### src/rtl/c2_bus_pkg.sv
// Shared definitions for the level-2 memory bus (C2 command, A2 address, D2 data).
// Command codes, sequencer states and default bus geometry.
package c2_bus_pkg;

    localparam int ADDR_W_DEF  = 15;
    localparam int DATA_W_DEF  = 16;
    localparam int BEATS_DEF   = 8;
    localparam int TIMEOUT_DEF = 512;

    typedef logic [1:0] c2_cmd_t;

    localparam c2_cmd_t CMD_NOP        = 2'd0;
    localparam c2_cmd_t CMD_RESPONSE   = 2'd1;
    localparam c2_cmd_t CMD_READ_LINE  = 2'd2;
    localparam c2_cmd_t CMD_WRITE_LINE = 2'd3;

    typedef enum logic [2:0] {
        ST_IDLE      = 3'd0,
        ST_CMD       = 3'd1,
        ST_WR_BEATS  = 3'd2,
        ST_TURN      = 3'd3,
        ST_WAIT_RESP = 3'd4,
        ST_RD_BEATS  = 3'd5,
        ST_DONE      = 3'd6
    } state_e;

    function automatic c2_cmd_t line_cmd(input logic is_write);
        return is_write ? CMD_WRITE_LINE : CMD_READ_LINE;
    endfunction

endpackage

### src/rtl/c2_line_arbiter_if.sv
// Requester-side handshake plus C2/A2/D2 bus pins of the line arbiter.
// master = the arbiter, slave = requesters and memory-side bus model.
interface c2_line_arbiter_if
    import c2_bus_pkg::*;
#(
    parameter int ADDR_W = ADDR_W_DEF,
    parameter int DATA_W = DATA_W_DEF
);
    logic [1:0]             req_valid;
    logic [1:0]             req_write;
    logic [1:0][ADDR_W-1:0] req_addr;
    logic [1:0][DATA_W-1:0] req_wdata;
    logic [1:0]             req_ack;
    logic [2:0]             wbeat_idx;
    logic [DATA_W-1:0]      rd_data;
    logic                   rd_valid;
    logic                   rsp_id;
    logic [1:0]             done;
    logic                   err;
    logic [1:0]             c2_o;
    logic                   c2_oe;
    logic [ADDR_W-1:0]      a2_o;
    logic [DATA_W-1:0]      d2_o;
    logic                   d2_oe;
    logic [1:0]             c2_i;
    logic [DATA_W-1:0]      d2_i;

    modport master (
        input  req_valid, req_write, req_addr, req_wdata, c2_i, d2_i,
        output req_ack, wbeat_idx, rd_data, rd_valid, rsp_id, done, err,
               c2_o, c2_oe, a2_o, d2_o, d2_oe
    );

    modport slave (
        output req_valid, req_write, req_addr, req_wdata, c2_i, d2_i,
        input  req_ack, wbeat_idx, rd_data, rd_valid, rsp_id, done, err,
               c2_o, c2_oe, a2_o, d2_o, d2_oe
    );

endinterface

### src/rtl/c2_line_arbiter_rr_arb2.sv
// Two-way round-robin arbiter. The pointer names the preferred requester and
// moves to the loser only when the caller actually takes the grant.
module rr_arb2 (
    input  logic       clk,
    input  logic       rst_i,
    input  logic [1:0] req_i,
    input  logic       advance_i,
    output logic [1:0] gnt_o
);
    logic rr_q, rr_d;

    always_comb begin
        gnt_o = 2'b00;
        if (req_i[rr_q])
            gnt_o[rr_q] = 1'b1;
        else if (req_i[~rr_q])
            gnt_o[~rr_q] = 1'b1;
    end

    always_comb begin
        rr_d = rr_q;
        if (advance_i && (|gnt_o))
            rr_d = ~gnt_o[1];
    end

    always_ff @(posedge clk) begin
        if (rst_i)
            rr_q <= 1'b0;
        else
            rr_q <= rr_d;
    end

endmodule

### src/rtl/c2_line_arbiter.sv
// Line-transfer sequencer for the C2/A2/D2 bus: grants one of two requesters,
// issues the command and write beats, then waits for RESPONSE and read beats.
module c2_line_arbiter
    import c2_bus_pkg::*;
#(
    parameter int ADDR_W  = ADDR_W_DEF,
    parameter int DATA_W  = DATA_W_DEF,
    parameter int BEATS   = BEATS_DEF,
    parameter int TIMEOUT = TIMEOUT_DEF
) (
    input logic               clk,
    input logic               RESET,
    c2_line_arbiter_if.master bus
);
    localparam int           TO_W    = $clog2(TIMEOUT);
    localparam logic [TO_W-1:0] TO_LAST = TO_W'(TIMEOUT - 1);
    localparam logic [2:0]   BEAT_LAST = 3'(BEATS - 1);

    state_e            state_q, state_d;
    logic [ADDR_W-1:0] addr_q, addr_d;
    logic              wr_q, wr_d;
    logic              rsp_id_q, rsp_id_d;
    logic [2:0]        beat_q, beat_d;
    logic [TO_W-1:0]   to_q, to_d;
    logic              err_q, err_d;
    logic [DATA_W-1:0] rd_data_q, rd_data_d;
    logic              rd_valid_q, rd_valid_d;

    logic [1:0] gnt;
    logic       grant_vld;
    logic       g;
    logic       resp_seen;

    // Grants only come out of IDLE; a held reset must not look like an ack.
    assign grant_vld = (state_q == ST_IDLE) && (|bus.req_valid) && !RESET;
    assign g         = gnt[1];
    assign resp_seen = (bus.c2_i == CMD_RESPONSE);

    rr_arb2 u_arb (
        .clk       (clk),
        .rst_i     (RESET),
        .req_i     (bus.req_valid),
        .advance_i (grant_vld),
        .gnt_o     (gnt)
    );

    always_ff @(posedge clk) begin
        if (RESET) begin
            state_q    <= ST_IDLE;
            addr_q     <= '0;
            wr_q       <= 1'b0;
            rsp_id_q   <= 1'b0;
            beat_q     <= '0;
            to_q       <= '0;
            err_q      <= 1'b0;
            rd_data_q  <= '0;
            rd_valid_q <= 1'b0;
        end else begin
            state_q    <= state_d;
            addr_q     <= addr_d;
            wr_q       <= wr_d;
            rsp_id_q   <= rsp_id_d;
            beat_q     <= beat_d;
            to_q       <= to_d;
            err_q      <= err_d;
            rd_data_q  <= rd_data_d;
            rd_valid_q <= rd_valid_d;
        end
    end

    always_comb begin
        state_d    = state_q;
        addr_d     = addr_q;
        wr_d       = wr_q;
        rsp_id_d   = rsp_id_q;
        beat_d     = beat_q;
        to_d       = to_q;
        err_d      = err_q;
        rd_data_d  = rd_data_q;
        rd_valid_d = 1'b0;

        unique case (state_q)
            ST_IDLE: begin
                if (grant_vld) begin
                    addr_d   = bus.req_addr[g];
                    wr_d     = bus.req_write[g];
                    rsp_id_d = g;
                    err_d    = 1'b0;
                    beat_d   = '0;
                    state_d  = ST_CMD;
                end
            end
            ST_CMD: begin
                if (wr_q) begin
                    beat_d  = 3'd1;
                    state_d = ST_WR_BEATS;
                end else begin
                    state_d = ST_TURN;
                end
            end
            ST_WR_BEATS: begin
                if (beat_q == BEAT_LAST) begin
                    beat_d  = '0;
                    state_d = ST_TURN;
                end else begin
                    beat_d = beat_q + 3'd1;
                end
            end
            ST_TURN: begin
                to_d    = '0;
                state_d = ST_WAIT_RESP;
            end
            ST_WAIT_RESP: begin
                if (to_q != TO_LAST)
                    to_d = to_q + 1'b1;
                // RESPONSE wins even on the final timeout cycle.
                if (resp_seen) begin
                    if (wr_q) begin
                        state_d = ST_DONE;
                    end else begin
                        rd_valid_d = 1'b1;
                        rd_data_d  = bus.d2_i;
                        beat_d     = 3'd1;
                        state_d    = ST_RD_BEATS;
                    end
                end else if (to_q == TO_LAST) begin
                    err_d   = 1'b1;
                    state_d = ST_DONE;
                end
            end
            ST_RD_BEATS: begin
                rd_valid_d = 1'b1;
                rd_data_d  = bus.d2_i;
                if (beat_q == BEAT_LAST) begin
                    beat_d  = '0;
                    state_d = ST_DONE;
                end else begin
                    beat_d = beat_q + 3'd1;
                end
            end
            ST_DONE: state_d = ST_IDLE;
            default: state_d = ST_IDLE;
        endcase
    end

    always_comb begin
        bus.req_ack   = grant_vld ? gnt : 2'b00;
        bus.c2_oe     = 1'b0;
        bus.c2_o      = CMD_NOP;
        bus.a2_o      = '0;
        bus.d2_oe     = 1'b0;
        bus.d2_o      = '0;
        bus.wbeat_idx = '0;
        bus.done      = 2'b00;
        bus.err       = 1'b0;
        bus.rd_data   = rd_data_q;
        bus.rd_valid  = rd_valid_q;
        bus.rsp_id    = rsp_id_q;

        if (state_q == ST_CMD || state_q == ST_WR_BEATS) begin
            bus.c2_oe = 1'b1;
            bus.c2_o  = line_cmd(wr_q);
            bus.a2_o  = addr_q;
            if (wr_q) begin
                bus.d2_oe     = 1'b1;
                bus.wbeat_idx = beat_q;
                bus.d2_o      = bus.req_wdata[rsp_id_q];
            end
        end

        if (state_q == ST_DONE) begin
            bus.done[rsp_id_q] = 1'b1;
            bus.err            = err_q;
        end
    end

endmodule

### src/flat_wrapper.sv
// flat-port wrapper written by rule: the top's interface ports become plain ports
module c2_line_arbiter_flat import c2_bus_pkg::*;
#(
    parameter int ADDR_W  = ADDR_W_DEF,
    parameter int DATA_W  = DATA_W_DEF,
    parameter int BEATS   = BEATS_DEF,
    parameter int TIMEOUT = TIMEOUT_DEF
)
  (clk, RESET, bus_req_valid, bus_req_write, bus_req_addr, bus_req_wdata, bus_c2_i, bus_d2_i, bus_req_ack, bus_wbeat_idx, bus_rd_data, bus_rd_valid, bus_rsp_id, bus_done, bus_err, bus_c2_o, bus_c2_oe, bus_a2_o, bus_d2_o, bus_d2_oe);
  c2_line_arbiter_if #(.ADDR_W(ADDR_W), .DATA_W(DATA_W)) bus_i ();
  input logic clk;
  input logic RESET;
  input wire logic [$bits(bus_i.req_valid)-1:0] bus_req_valid;
  input wire logic [$bits(bus_i.req_write)-1:0] bus_req_write;
  input wire logic [$bits(bus_i.req_addr)-1:0] bus_req_addr;
  input wire logic [$bits(bus_i.req_wdata)-1:0] bus_req_wdata;
  input wire logic [$bits(bus_i.c2_i)-1:0] bus_c2_i;
  input wire logic [$bits(bus_i.d2_i)-1:0] bus_d2_i;
  output wire logic [$bits(bus_i.req_ack)-1:0] bus_req_ack;
  output wire logic [$bits(bus_i.wbeat_idx)-1:0] bus_wbeat_idx;
  output wire logic [$bits(bus_i.rd_data)-1:0] bus_rd_data;
  output wire logic [$bits(bus_i.rd_valid)-1:0] bus_rd_valid;
  output wire logic [$bits(bus_i.rsp_id)-1:0] bus_rsp_id;
  output wire logic [$bits(bus_i.done)-1:0] bus_done;
  output wire logic [$bits(bus_i.err)-1:0] bus_err;
  output wire logic [$bits(bus_i.c2_o)-1:0] bus_c2_o;
  output wire logic [$bits(bus_i.c2_oe)-1:0] bus_c2_oe;
  output wire logic [$bits(bus_i.a2_o)-1:0] bus_a2_o;
  output wire logic [$bits(bus_i.d2_o)-1:0] bus_d2_o;
  output wire logic [$bits(bus_i.d2_oe)-1:0] bus_d2_oe;
  assign bus_i.req_valid = bus_req_valid;
  assign bus_i.req_write = bus_req_write;
  assign bus_i.req_addr = bus_req_addr;
  assign bus_i.req_wdata = bus_req_wdata;
  assign bus_i.c2_i = bus_c2_i;
  assign bus_i.d2_i = bus_d2_i;
  assign bus_req_ack = bus_i.req_ack;
  assign bus_wbeat_idx = bus_i.wbeat_idx;
  assign bus_rd_data = bus_i.rd_data;
  assign bus_rd_valid = bus_i.rd_valid;
  assign bus_rsp_id = bus_i.rsp_id;
  assign bus_done = bus_i.done;
  assign bus_err = bus_i.err;
  assign bus_c2_o = bus_i.c2_o;
  assign bus_c2_oe = bus_i.c2_oe;
  assign bus_a2_o = bus_i.a2_o;
  assign bus_d2_o = bus_i.d2_o;
  assign bus_d2_oe = bus_i.d2_oe;
  c2_line_arbiter #(.ADDR_W(ADDR_W), .DATA_W(DATA_W), .BEATS(BEATS), .TIMEOUT(TIMEOUT)) u_core (.clk(clk), .RESET(RESET), .bus(bus_i));
endmodule
### config.mk
export PLATFORM = asap7
export DESIGN_NAME = c2_line_arbiter_flat
export DESIGN_NICKNAME = d
export VERILOG_FILES = /design/src/rtl/c2_bus_pkg.sv /design/src/rtl/c2_line_arbiter_if.sv /design/src/rtl/c2_line_arbiter_rr_arb2.sv /design/src/rtl/c2_line_arbiter.sv /design/src/flat_wrapper.sv
export SDC_FILE = /design/constraint.sdc
export NUM_CORES = 1
export LEC_CHECK = 0
export BUFFER_PORTS_ARGS = -buffer_cell BUFx3_ASAP7_75t_R
export CAP_MARGIN = 20
export CORE_AREA = 1 1 13.3 13.5
export CORNER = BC
export DETAILED_ROUTE_END_ITERATION = 16
export DIE_AREA = 0 0 14.3 14.5
export PLACE_DENSITY_LB_ADDON = 0.12
export SLEW_MARGIN = 15
export SYNTH_ARGS = -nofsm -noshare
export SYNTH_HDL_FRONTEND = slang
export SYNTH_SLANG_ARGS = --single-unit
### constraint.sdc
# times in ps, capacitances in fF
create_clock -name clk -period 500 [get_ports clk]
set_clock_uncertainty 15 [all_clocks]
set_input_delay 25 -clock clk [delete_from_list [all_inputs] [get_ports clk]]
set_output_delay 25 -clock clk [all_outputs]
set_load 2 [all_outputs]
==> impl_metrics.json, run 1 <==
{
  "first_pass_iters": 4,
  "final_hold_viol_count": 0,
  "p_switching_w": 0.0002799,
  "max-clock-path-buffers": 2,
  "ys.warnings.count": 1,
  "cp.required_ps": 460,
  "pwr-share-seq": 0.331,
  "m3_length_um": 497,
  "clock-sinks": 51,
  "worstMarginPinSlew_ps": 195.4,
  "p_leak_nw": 42.65,
  "drv_slew": 0,
  "diodes": 0,
  "mostFrequentLayoutCell": "BUFx3",
  "internal_power_w": 0.0004557,
  "grt_max_degree": 45,
  "pin_count": 147,
  "ant_nets": 0,
  "post_cts_resized": 0,
  "dieArea_um2": 207.4,
  "syn-num-nets": 462,
  "layout-drive-gt1-share": 0.5815,
  "core-area_um2": 152.2,
  "powerDensity_nw_per_um2": 11710,
  "cp.arrival_ps": 253,
  "dpl-instance-area_um2": 57.69,
  "track_usage": 0.06709,
  "seq_area_frac_synth": 0.3342,
  "post-route-period-util": 0.5863,
  "htree_levels": 2,
  "relSlewSlack": 0.3893,
  "grt_pass1_vias": 3852,
  "end_kind": "output pin",
  "numPortBuffers": 146,
  "initial_core_util": 0.2923,
  "power_frac_clock": 0.150,
  "synth.ff_latch_count": 51,
  "grt_pass1_wl_um": 1828,
  "drv_cap": 0,
  "combinationalPowerShare": 0.518,
  "tns_ps": 0,
  "viasPerCell": 6.096,
  "finalWirelength_um": 1134,
  "rows": 46,
  "numCtsBuffers": 5,
  "rsz0062_at_grt": "no",
  "fp.dieW_um": 14.30,
  "gp_congestion": 0.5252,
  "die_h_um": 14.50,
  "sw_frac_of_total": 0.3805,
  "fmax_mhz": 3411,
  "min_period_ps": 293.1,
  "synth_area_um2": 44.50,
  "final_cell_mix": "BUFx3, AND2x2, AO21x1, BUFx2, DFFHQNx1",
  "finalSetupViolations": 0,
  "ys_types": 31,
  "cts_tree": "built",
  "cp_max_fo": 21,
  "path_cells": "XOR2x2 > AND3x1 > AND2x2 > BUFx3",
  "final_nets": 637,
  "max_stage_delay_ps": 68,
  "synth.avg_cell_area_um2": 0.1183,
  "vdd_drop_max_mv": 2.238,
  "wire_per_inst_um": 1.761,
  "via_count": 3926,
  "worstSkewPairLatency_ps": 45,
  "grt-ovfl-total": 0,
  "cpMaxStageDelayCell": "DFFHQNx1",
  "design_area_um2": 62.83,
  "syn_inst": 376,
  "path_class": "reg2out",
  "place_hpwl_um": 823.8,
  "drc": 0,
  "path_clk_slew_ps": 22,
  "area_growth_pct": 41.19,
  "worstSetupStartpointType": "flip-flop",
  "drt_iter0_markers": 107,
  "m4_length_um": 105,
  "wl_m2_um": 457,
  "cts_root_buf": "BUFx4",
  "min_path_type": "in2reg",
  "status": "finished clean"
}
layer usage:
layer	part of all wire	vias to the layer above	track usage
M5	0.064	0	0.02933
M1	-	1626	-
M4	0.093	78	0.02698
M6	0	0	0
M7	0	-	0
M2	0.40	1981	0.1506
M3	0.44	241	0.1224
cell usage after synthesis:
library cell / number / area share
OAI22x1: 6 / 0.020
AND2x2: 57 / 0.11
OR3x1: 10 / 0.020
OR4x2: 1 / 0.0026
AOI22x1: 1 / 0.0033
NOR3x1: 1 / 0.0036
OR5x1: 3 / 0.0079
NAND2x1: 22 / 0.043
OA21x2: 6 / 0.014
AO21x1: 53 / 0.10
OR3x4: 1 / 0.0029
AND3x1: 11 / 0.022
NAND3x1: 1 / 0.0036
AO32x1: 1 / 0.0026
AND4x1: 2 / 0.0046
AO22x1: 1 / 0.0029
OR4x1: 1 / 0.0023
AOI221x1: 1 / 0.0046
BUFx6f: 1 / 0.0033
OAI21x1: 4 / 0.010
BUFx2: 29 / 0.048
OA211x2: 38 / 0.10
INVx1: 30 / 0.029
XOR2x2: 1 / 0.0036
DFFHQNx1: 51 / 0.33
NOR2x1: 28 / 0.055
AOI211x1: 1 / 0.0039
AOI21x1: 3 / 0.0079
XNOR2x2: 3 / 0.011
OR2x2: 7 / 0.014
AO31x2: 1 / 0.0052
stage by stage:
step | hold WS [ps] | worst slack (ps) | util | instances | power, W
detailed placement | 22.81 | 251.7 | 0.3790 | 584 | 0.0006239
global route | 3.178 | 197.1 | 0.4127 | 644 | 0.0007641
global placement | 22.48 | 249.3 | 0.3790 | 584 | 0.0006240
floorplan | 21.08 | 266.7 | - | 376 | 0.0005398
finish | 3.311 | 206.9 | 0.4127 | 644 | 0.0007357
CTS | 2.582 | 206.4 | 0.4127 | 644 | 0.0007414
flip-flops by register name, summed over array words and instances, names as in the netlist:
register and count:
u_core.u_arb.rr_q 1, u_core.to_q 9, u_core.bus.rd_valid 1, u_core.wr_q 1, u_core.err_q 1, u_core.bus.rd_data 16, u_core.state_q 3, u_core.addr_q 15
u_core.beat_q 3, u_core.bus.rsp_id 1
cells by family (layout without fill, tap and decap cells):
family | count (synthesis) | count (layout) | synth area share
buf+inv | 60 | 236 | 0.08028
xor+xnor | 4 | 4 | 0.01442
compound gates | 116 | 116 | 0.2782
simple gates | 145 | 145 | 0.2929
flops | 51 | 51 | 0.3342
worst max-delay path: cells and delay by family (launching register included):
family	cells	cell delay (ps)
AND/OR/NAND/NOR	2	83
flip-flops	1	68
XOR/XNOR	1	38
buffers and inverters	1	14
area by class of cell:
class	count	area (um^2)
sequential	51	14.87
tap	92	2.683
fill	791	89.42
timing repair buffer	198	16.56
clock inverter	2	0.3937
multi-input combinational	265	26.05
inverter	30	1.312
clock buffer	6	0.9477
power groups by stage:
stage,registers [W],clock network (W),logic [W]
floorplan,0.000236,0,0.000303
CTS,0.000244,0.000114,0.000384
finish,0.000244,0.000111,0.000381
global route,0.000246,0.000117,0.000400
global placement,0.000250,0,0.000374
detailed placement,0.000250,0,0.000374
worst paths after layout:
check	slack, ps	cells after the start	endpoint	startpoint
setup / recovery	207	4	bus_wbeat_idx[1]	u_core.state_q[1]$_SDFFE_PP0P_
hold / removal	3	4	u_core.bus.rsp_id$_SDFFE_PP0P_	bus_req_valid[1]
setup reg to reg	250	4	u_core.bus.rd_data[0]$_SDFFE_PP0P_	u_core.state_q[0]$_SDFFE_PP0P_
hold reg to reg	23	1	u_core.err_q$_SDFFE_PP0P_	u_core.err_q$_SDFFE_PP0P_
timing repair:
action | in CTS | in global routing
hold buffers | 52 | 0
hold endpoints to repair | 39 | 0
setup buffers | 0 | 0
Power figures use the tool's default switching activity.
==> run 2: changes to the inputs <==
==> constraint.sdc (replaced) <==
# times in ps, capacitances in fF
create_clock -name clk -period 250 [get_ports clk]
set_clock_uncertainty 15 [all_clocks]
set_input_delay 12.5 -clock clk [delete_from_list [all_inputs] [get_ports clk]]
set_output_delay 12.5 -clock clk [all_outputs]
set_load 2 [all_outputs]
==> run 2 against run 1 <==
  * Total power increased by 110%
  * Non-clock buffer count up 74
  * Worst setup slack worse by 190 ps
  * Utilization grew 3.7 points
  * Critical endpoint unchanged
  * Critical path depth rose by 1
  * Hold slack lost 2.4 ps
  * Global-route usage up 0.23 points
  * Cell area grew 8.9%
  * Register-to-register slack worse by 220 ps
==> impl_metrics.json, run 2 (synthesized netlist as in run 1, its figures left out) <==
{
  "status": "finished clean",
  "hold-path-endpoint": "u_core.u_arb.rr_q$_SDFFE_PP0P_",
  "path_class": "reg2out",
  "path_clk_slew_ps": 23,
  "rsz0062_at_grt": "no",
  "htree_levels": 2,
  "drv_cap": 0,
  "first_pass_iters": 2,
  "dpl-instance-area_um2": 59.27,
  "grt-ovfl-total": 0,
  "fp.dieW_um": 14.30,
  "clock-sinks": 51,
  "worstMarginPinSlew_ps": 101.6,
  "ff2ff_setup_slack_ps": 34,
  "reg2reg_to": "u_core.bus.rd_data[2]$_SDFFE_PP0P_",
  "design_area_um2": 68.41,
  "drc": 0,
  "groute.layer.m3.usage": 0.1332,
  "cts_tree": "built",
  "grt_busiest_layer": "M2",
  "cp.arrival_ps": 203,
  "track_usage": 0.06938,
  "core-area_um2": 152.2,
  "combinationalPowerShare": 0.568,
  "finalWirelength_um": 1176,
  "internal_power_w": 0.0009518,
  "pin_count": 147,
  "finalSetupViolations": 0,
  "end_kind": "output pin",
  "post-route-period-util": 0.9238,
  "relSlewSlack": 0.6824,
  "path_cells": "XOR2x2 > AND3x1 > BUFx3 > AND2x2 > BUFx3",
  "initial_core_util": 0.2923,
  "gp_congestion": 0.5620,
  "cp.required_ps": 223,
  "holdWs_ps": 0.9135,
  "p_switching_w": 0.0005834,
  "r2r_start": "u_core.state_q[0]$_SDFFE_PP0P_",
  "die_h_um": 14.50,
  "dieArea_um2": 207.4,
  "vdd_drop_max_mv": 5.842,
  "grtUsagem2": 0.1507,
  "max_stage_delay_ps": 48,
  "powerDensity_nw_per_um2": 22440,
  "tns_ps": 0,
  "path_common_cell": "BUFx3",
  "largest_reg_flops": 16,
  "grtUsagem4": 0.02754,
  "drt_iter0_markers": 107,
  "min_period_ps": 230.9,
  "mostFrequentLayoutCell": "BUFx3",
  "cp_max_fo": 21,
  "grt_pass1_wl_um": 1918,
  "viasPerCell": 5.903,
  "max-clock-path-buffers": 2,
  "pwr-share-seq": 0.303,
  "cts_root_buf": "BUFx4",
  "place_hpwl_um": 853.1,
  "final_nets": 711,
  "worstHoldPathCells": 5,
  "power_frac_clock": 0.129,
  "via_count": 4238,
  "p_leak_nw": 47.76,
  "final_cell_mix": "BUFx3, BUFx2, AND2x2, AO21x1, DFFHQNx1",
  "numCtsBuffers": 5,
  "area_growth_pct": 53.74,
  "cpMaxStageDelayCell": "DFFHQNx2",
  "diodes": 0,
  "worstSetupStartpointType": "flip-flop",
  "fmax_mhz": 4330,
  "grt_max_degree": 32,
  "wire_per_inst_um": 1.638,
  "finalPower_w": 0.001535,
  "rr_worst_depth": 6,
  "min_path_type": "in2reg",
  "numPortBuffers": 146,
  "drv_slew": 0,
  "ant_nets": 0,
  "min-delay-start": "bus_req_valid[1]",
  "rows": 46,
  "sw_frac_of_total": 0.3800,
  "worstSkewPairLatency_ps": 46,
  "layout-drive-gt1-share": 0.6358,
  "final_hold_viol_count": 0,
  "grt_pass1_vias": 4217
}
==> run 2: per-layer routing <==
layer,wire length [um],share of wire
M2,473,0.40
M3,538,0.46
M4,96,0.082
M5,68,0.058
M6,0,0
M7,0,0
==> run 2: critical path, delay by kind of cell, from the launching register on <==
kind                   cells  cell delay, ps
flip-flops                 1              48
buffers and inverters      2              37
XOR/XNOR                   1              31
AND/OR/NAND/NOR            2              40
==> run 2: power by group through the flow <==
stage / Clock (W) / Combinational (W) / Sequential (W)
floorplan: 0 / 0.000607 / 0.000473
global route: 0.000208 / 0.000915 / 0.000468
detailed placement: 0 / 0.000793 / 0.000490
global placement: 0 / 0.000792 / 0.000489
finish: 0.000198 / 0.000873 / 0.000465
CTS: 0.000201 / 0.000877 / 0.000465
==> run 2: final cells by class <==
class / instances / area (um^2)
clock buffers: 6 / 0.7436
clock inverters: 2 / 0.2333
fillers: 805 / 83.84
inverters: 30 / 1.312
multi-input cells: 265 / 26.11
flip-flops and latches: 51 / 14.90
well taps: 92 / 2.683
repair buffers: 272 / 22.42
==> run 2: what timing repair did <==
action / in CTS / in global routing
gates resized for setup: 3 / 0
hold endpoints to repair: 41 / 0
setup buffers: 4 / 0
endpoints found under the setup margin: 27 / 0
hold buffers: 106 / 0
==> run 2: worst max-delay path by stage <==
stage / end / cells past startpoint / startpoint
floorplan: u_core.state_q[0]$_SDFFE_PP0P_ / 5 / u_core.to_q[3]$_SDFFE_PP0P_
global placement: u_core.state_q[0]$_SDFFE_PP0P_ / 5 / u_core.to_q[4]$_SDFFE_PP0P_
detailed placement: u_core.bus.rd_data[2]$_SDFFE_PP0P_ / 4 / u_core.state_q[0]$_SDFFE_PP0P_
CTS: bus_wbeat_idx[1] / 5 / u_core.state_q[1]$_SDFFE_PP0P_
global route: bus_d2_o[5] / 5 / u_core.state_q[1]$_SDFFE_PP0P_
finish: bus_wbeat_idx[1] / 5 / u_core.state_q[1]$_SDFFE_PP0P_
==> run 2: metrics by stage <==
| stage | instances | utilization | setup slack (ps) |
|---|---|---|---|
| after floorplan | 376 | - | 16.73 |
| after detailed placement | 600 | 0.3893 | 31.51 |
| final | 718 | 0.4493 | 19.05 |
| after CTS | 718 | 0.4493 | 16.97 |
| after global routing | 718 | 0.4493 | 10.73 |
| after global placement | 600 | 0.3893 | 33.41 |
==> run 3: changes to the inputs <==
--- a/config.mk
+++ b/config.mk
@@ -5,12 +5,13 @@
 export SDC_FILE = /design/constraint.sdc
 export NUM_CORES = 1
 export LEC_CHECK = 0
+export ABC_AREA = 1
 export BUFFER_PORTS_ARGS = -buffer_cell BUFx3_ASAP7_75t_R
 export CAP_MARGIN = 20
-export CORE_AREA = 1 1 13.3 13.5
+export CORE_AREA = 1 1 13.8 14
 export CORNER = BC
 export DETAILED_ROUTE_END_ITERATION = 16
-export DIE_AREA = 0 0 14.3 14.5
+export DIE_AREA = 0 0 14.8 15
 export PLACE_DENSITY_LB_ADDON = 0.12
 export SLEW_MARGIN = 15
 export SYNTH_ARGS = -nofsm -noshare
==> run 3 against run 2 <==
  * Sequential cell count did not move
  * First-iteration DRC count down 39%
  * Cell area up 8.3%
  * Die area rose by 7.1%
  * Sequential power down 8.0%
  * Worst setup slack worse by 8.5 ps
  * Hold slack got worse by 0.28 ps
  * Combinational power shrank 16%
  * Utilization rose by 0.87 points
  * Clock power shrank 13%
  * Largest cell class unchanged
==> impl_metrics.json, run 3 <==
{
  "fin_ws_ps": 10.57,
  "end_kind": "flip-flop",
  "final_nets": 785,
  "rows": 47,
  "drv_slew": 0,
  "finalSetupViolations": 0,
  "pin_count": 147,
  "min_period_ps": 239.4,
  "place_hpwl_um": 887.7,
  "finalWirelength_um": 1213,
  "viasPerCell": 5.492,
  "path_class": "reg2reg",
  "numPortBuffers": 146,
  "gp_congestion": 0.5311,
  "die_h_um": 15,
  "fillers": 887,
  "status": "finished clean",
  "cp.arrival_ps": 262,
  "core-area_um2": 161.7,
  "grt_max_degree": 32,
  "relSlewSlack": 0.6868,
  "final_hold_viol_count": 0,
  "area_growth_pct": 53.69,
  "worstHoldPathCells": 6,
  "worstMarginPinSlew_ps": 100.2,
  "p_leak_nw": 50.25,
  "cp.required_ps": 273,
  "numCtsBuffers": 5,
  "rr_worst_depth": 11,
  "mostFrequentLayoutCell": "BUFx3",
  "synth.ff_latch_count": 51,
  "clock-sinks": 51,
  "initial_core_util": 0.2981,
  "worstSkewPairLatency_ps": 44,
  "seq_area_frac_synth": 0.3085,
  "diodes": 0,
  "fp.dieW_um": 14.80,
  "final_cell_mix": "BUFx3, BUFx2, AOI21x1, INVx1",
  "synth.largest_area_cell": "DFFHQNx1",
  "fin_cells": 794,
  "wire_per_inst_um": 1.528,
  "vdd_drop_max_mv": 3.885,
  "via_count": 4361,
  "grt-ovfl-total": 0,
  "synthArstFlopShare": 0,
  "synthFlopType": "DFFHQNx1",
  "path_clk_slew_ps": 21,
  "syn_inst": 409,
  "grt_pass1_vias": 4446,
  "synth.avg_cell_area_um2": 0.1179,
  "ys_types": 26,
  "drt_iter0_markers": 65,
  "hold-path-endpoint": "u_core.err_q$_SDFFE_PP0P_",
  "finalPower_w": 0.001333,
  "tns_ps": 0,
  "largest_reg_flops": 16,
  "synth_area_um2": 48.20,
  "max-clock-path-buffers": 2,
  "layout-drive-gt1-share": 0.5914,
  "track_usage": 0.06664,
  "reg2reg_to": "u_core.addr_q[2]$_SDFFE_PP0P_",
  "syn-num-nets": 495,
  "ys.warnings.count": 1,
  "yosysMostFrequentCell": "AOI21x1",
  "post-route-period-util": 0.9577,
  "design_area_um2": 74.08,
  "dp_slack_ps": 19.86,
  "dieArea_um2": 222.0,
  "cts_root_buf": "BUFx4",
  "critPathLaunch": "u_core.state_q[0]$_SDFFE_PP0P_",
  "cts_tree": "built",
  "drv_cap": 0,
  "dpl-instance-area_um2": 61.66,
  "grt_pass1_wl_um": 1931,
  "yosys-top-cells-count": "AOI21x1, DFFHQNx1, INVx1, NAND2x1, NOR2x1",
  "r2r_start": "u_core.state_q[0]$_SDFFE_PP0P_",
  "worstSetupStartpointType": "flip-flop",
  "min_path_type": "in2reg",
  "min-delay-start": "bus_req_valid[0]",
  "rsz0062_at_grt": "no",
  "synth_top_area_share": 0.3085,
  "ant_nets": 0,
  "htree_levels": 2,
  "ys_top_cells_by_area": "DFFHQNx1, AOI21x1, NAND2x1, NOR2x1, AND2x2",
  "powerDensity_nw_per_um2": 18000,
  "fmax_mhz": 4177,
  "cp_max_fo": 15,
  "first_pass_iters": 2,
  "ff2ff_setup_slack_ps": 11,
  "dp_cells": 631,
  "drc": 0
}
==> run 3: cells by family after synthesis <==
| kind of cell | after synthesis | synth area share |
|---|---|---|
| AND/OR/NAND/NOR | 153 | 0.2976 |
| flip-flops | 51 | 0.3085 |
| XOR/XNOR | 5 | 0.01664 |
| buffers and inverters | 79 | 0.1068 |
| AO/OA/AOI/OAI | 121 | 0.2704 |
==> run 3: cell type report <==
| class | instances | area [um^2] | share of cell area |
|---|---|---|---|
| clock buffer | 8 | 0.8165 | 0.01102 |
| sequential | 51 | 14.92 | 0.2013 |
| inverter | 54 | 2.479 | 0.03346 |
| timing repair buffer | 308 | 24.83 | 0.3352 |
| multi-input combinational | 279 | 28.30 | 0.3820 |
| tap | 94 | 2.741 | 0.03700 |
==> run 3: critical path, cell delays in order (launching register included) <==
cell and delay (ps):
DFFHQNx2 47, BUFx3 18, NAND2x2 13, NOR2x2 15, INVx3 8, NOR2x2 13
BUFx3 31, NOR2x1 16, AOI21x1 8, BUFx2 15, AOI21x1 8, BUFx2 16
==> run 3: worst max path at each step <==
stage	end	slack, ps	depth (start not counted)
after floorplan	bus_c2_o[1]	42	7
after global placement	u_core.bus.rd_data[2]$_SDFFE_PP0P_	22	6
after detailed placement	u_core.bus.rd_data[0]$_SDFFE_PP0P_	20	6
after CTS	bus_wbeat_idx[1]	0.8	6
after global routing	bus_req_ack[0]	2	7
final	u_core.addr_q[2]$_SDFFE_PP0P_	11	11
==> run 3: metal layers <==
layer,track usage,vias to the layer above,wire [um],part of all wire
M5,0.03207,0,87,0.072
M7,0,-,0,0
M3,0.1338,202,562,0.46
M2,0.1405,2213,459,0.38
M4,0.01832,83,103,0.085
M1,-,1863,-,-
M6,0,0,0,0
==> run 3: metrics by stage <==
stage	util	hold slack [ps]
finish	0.4581	0.6361
global route	0.4581	1.618
CTS	0.4483	-22.64
detailed placement	0.3813	13.72
global placement	0.3813	13.62
floorplan	-	1.755
==> run 3: power by group <==
group | leakage (nW) | internal, W | total [W] | switching [W]
registers | 8.49 | 0.000392 | 0.000428 | 0.0000360
logic | 41.2 | 0.000348 | 0.000732 | 0.000384
clock network | 0.598 | 0.0000727 | 0.000172 | 0.0000997
==> run 3: timing repair <==
item / CTS / global route
hold buffers: 130 / 19
setup buffers: 5 / 1
resized for setup: 4 / 5
endpoints found under the hold margin: 37 / 10
pin swaps: 0 / 1
endpoints found under the setup margin: 40 / 21
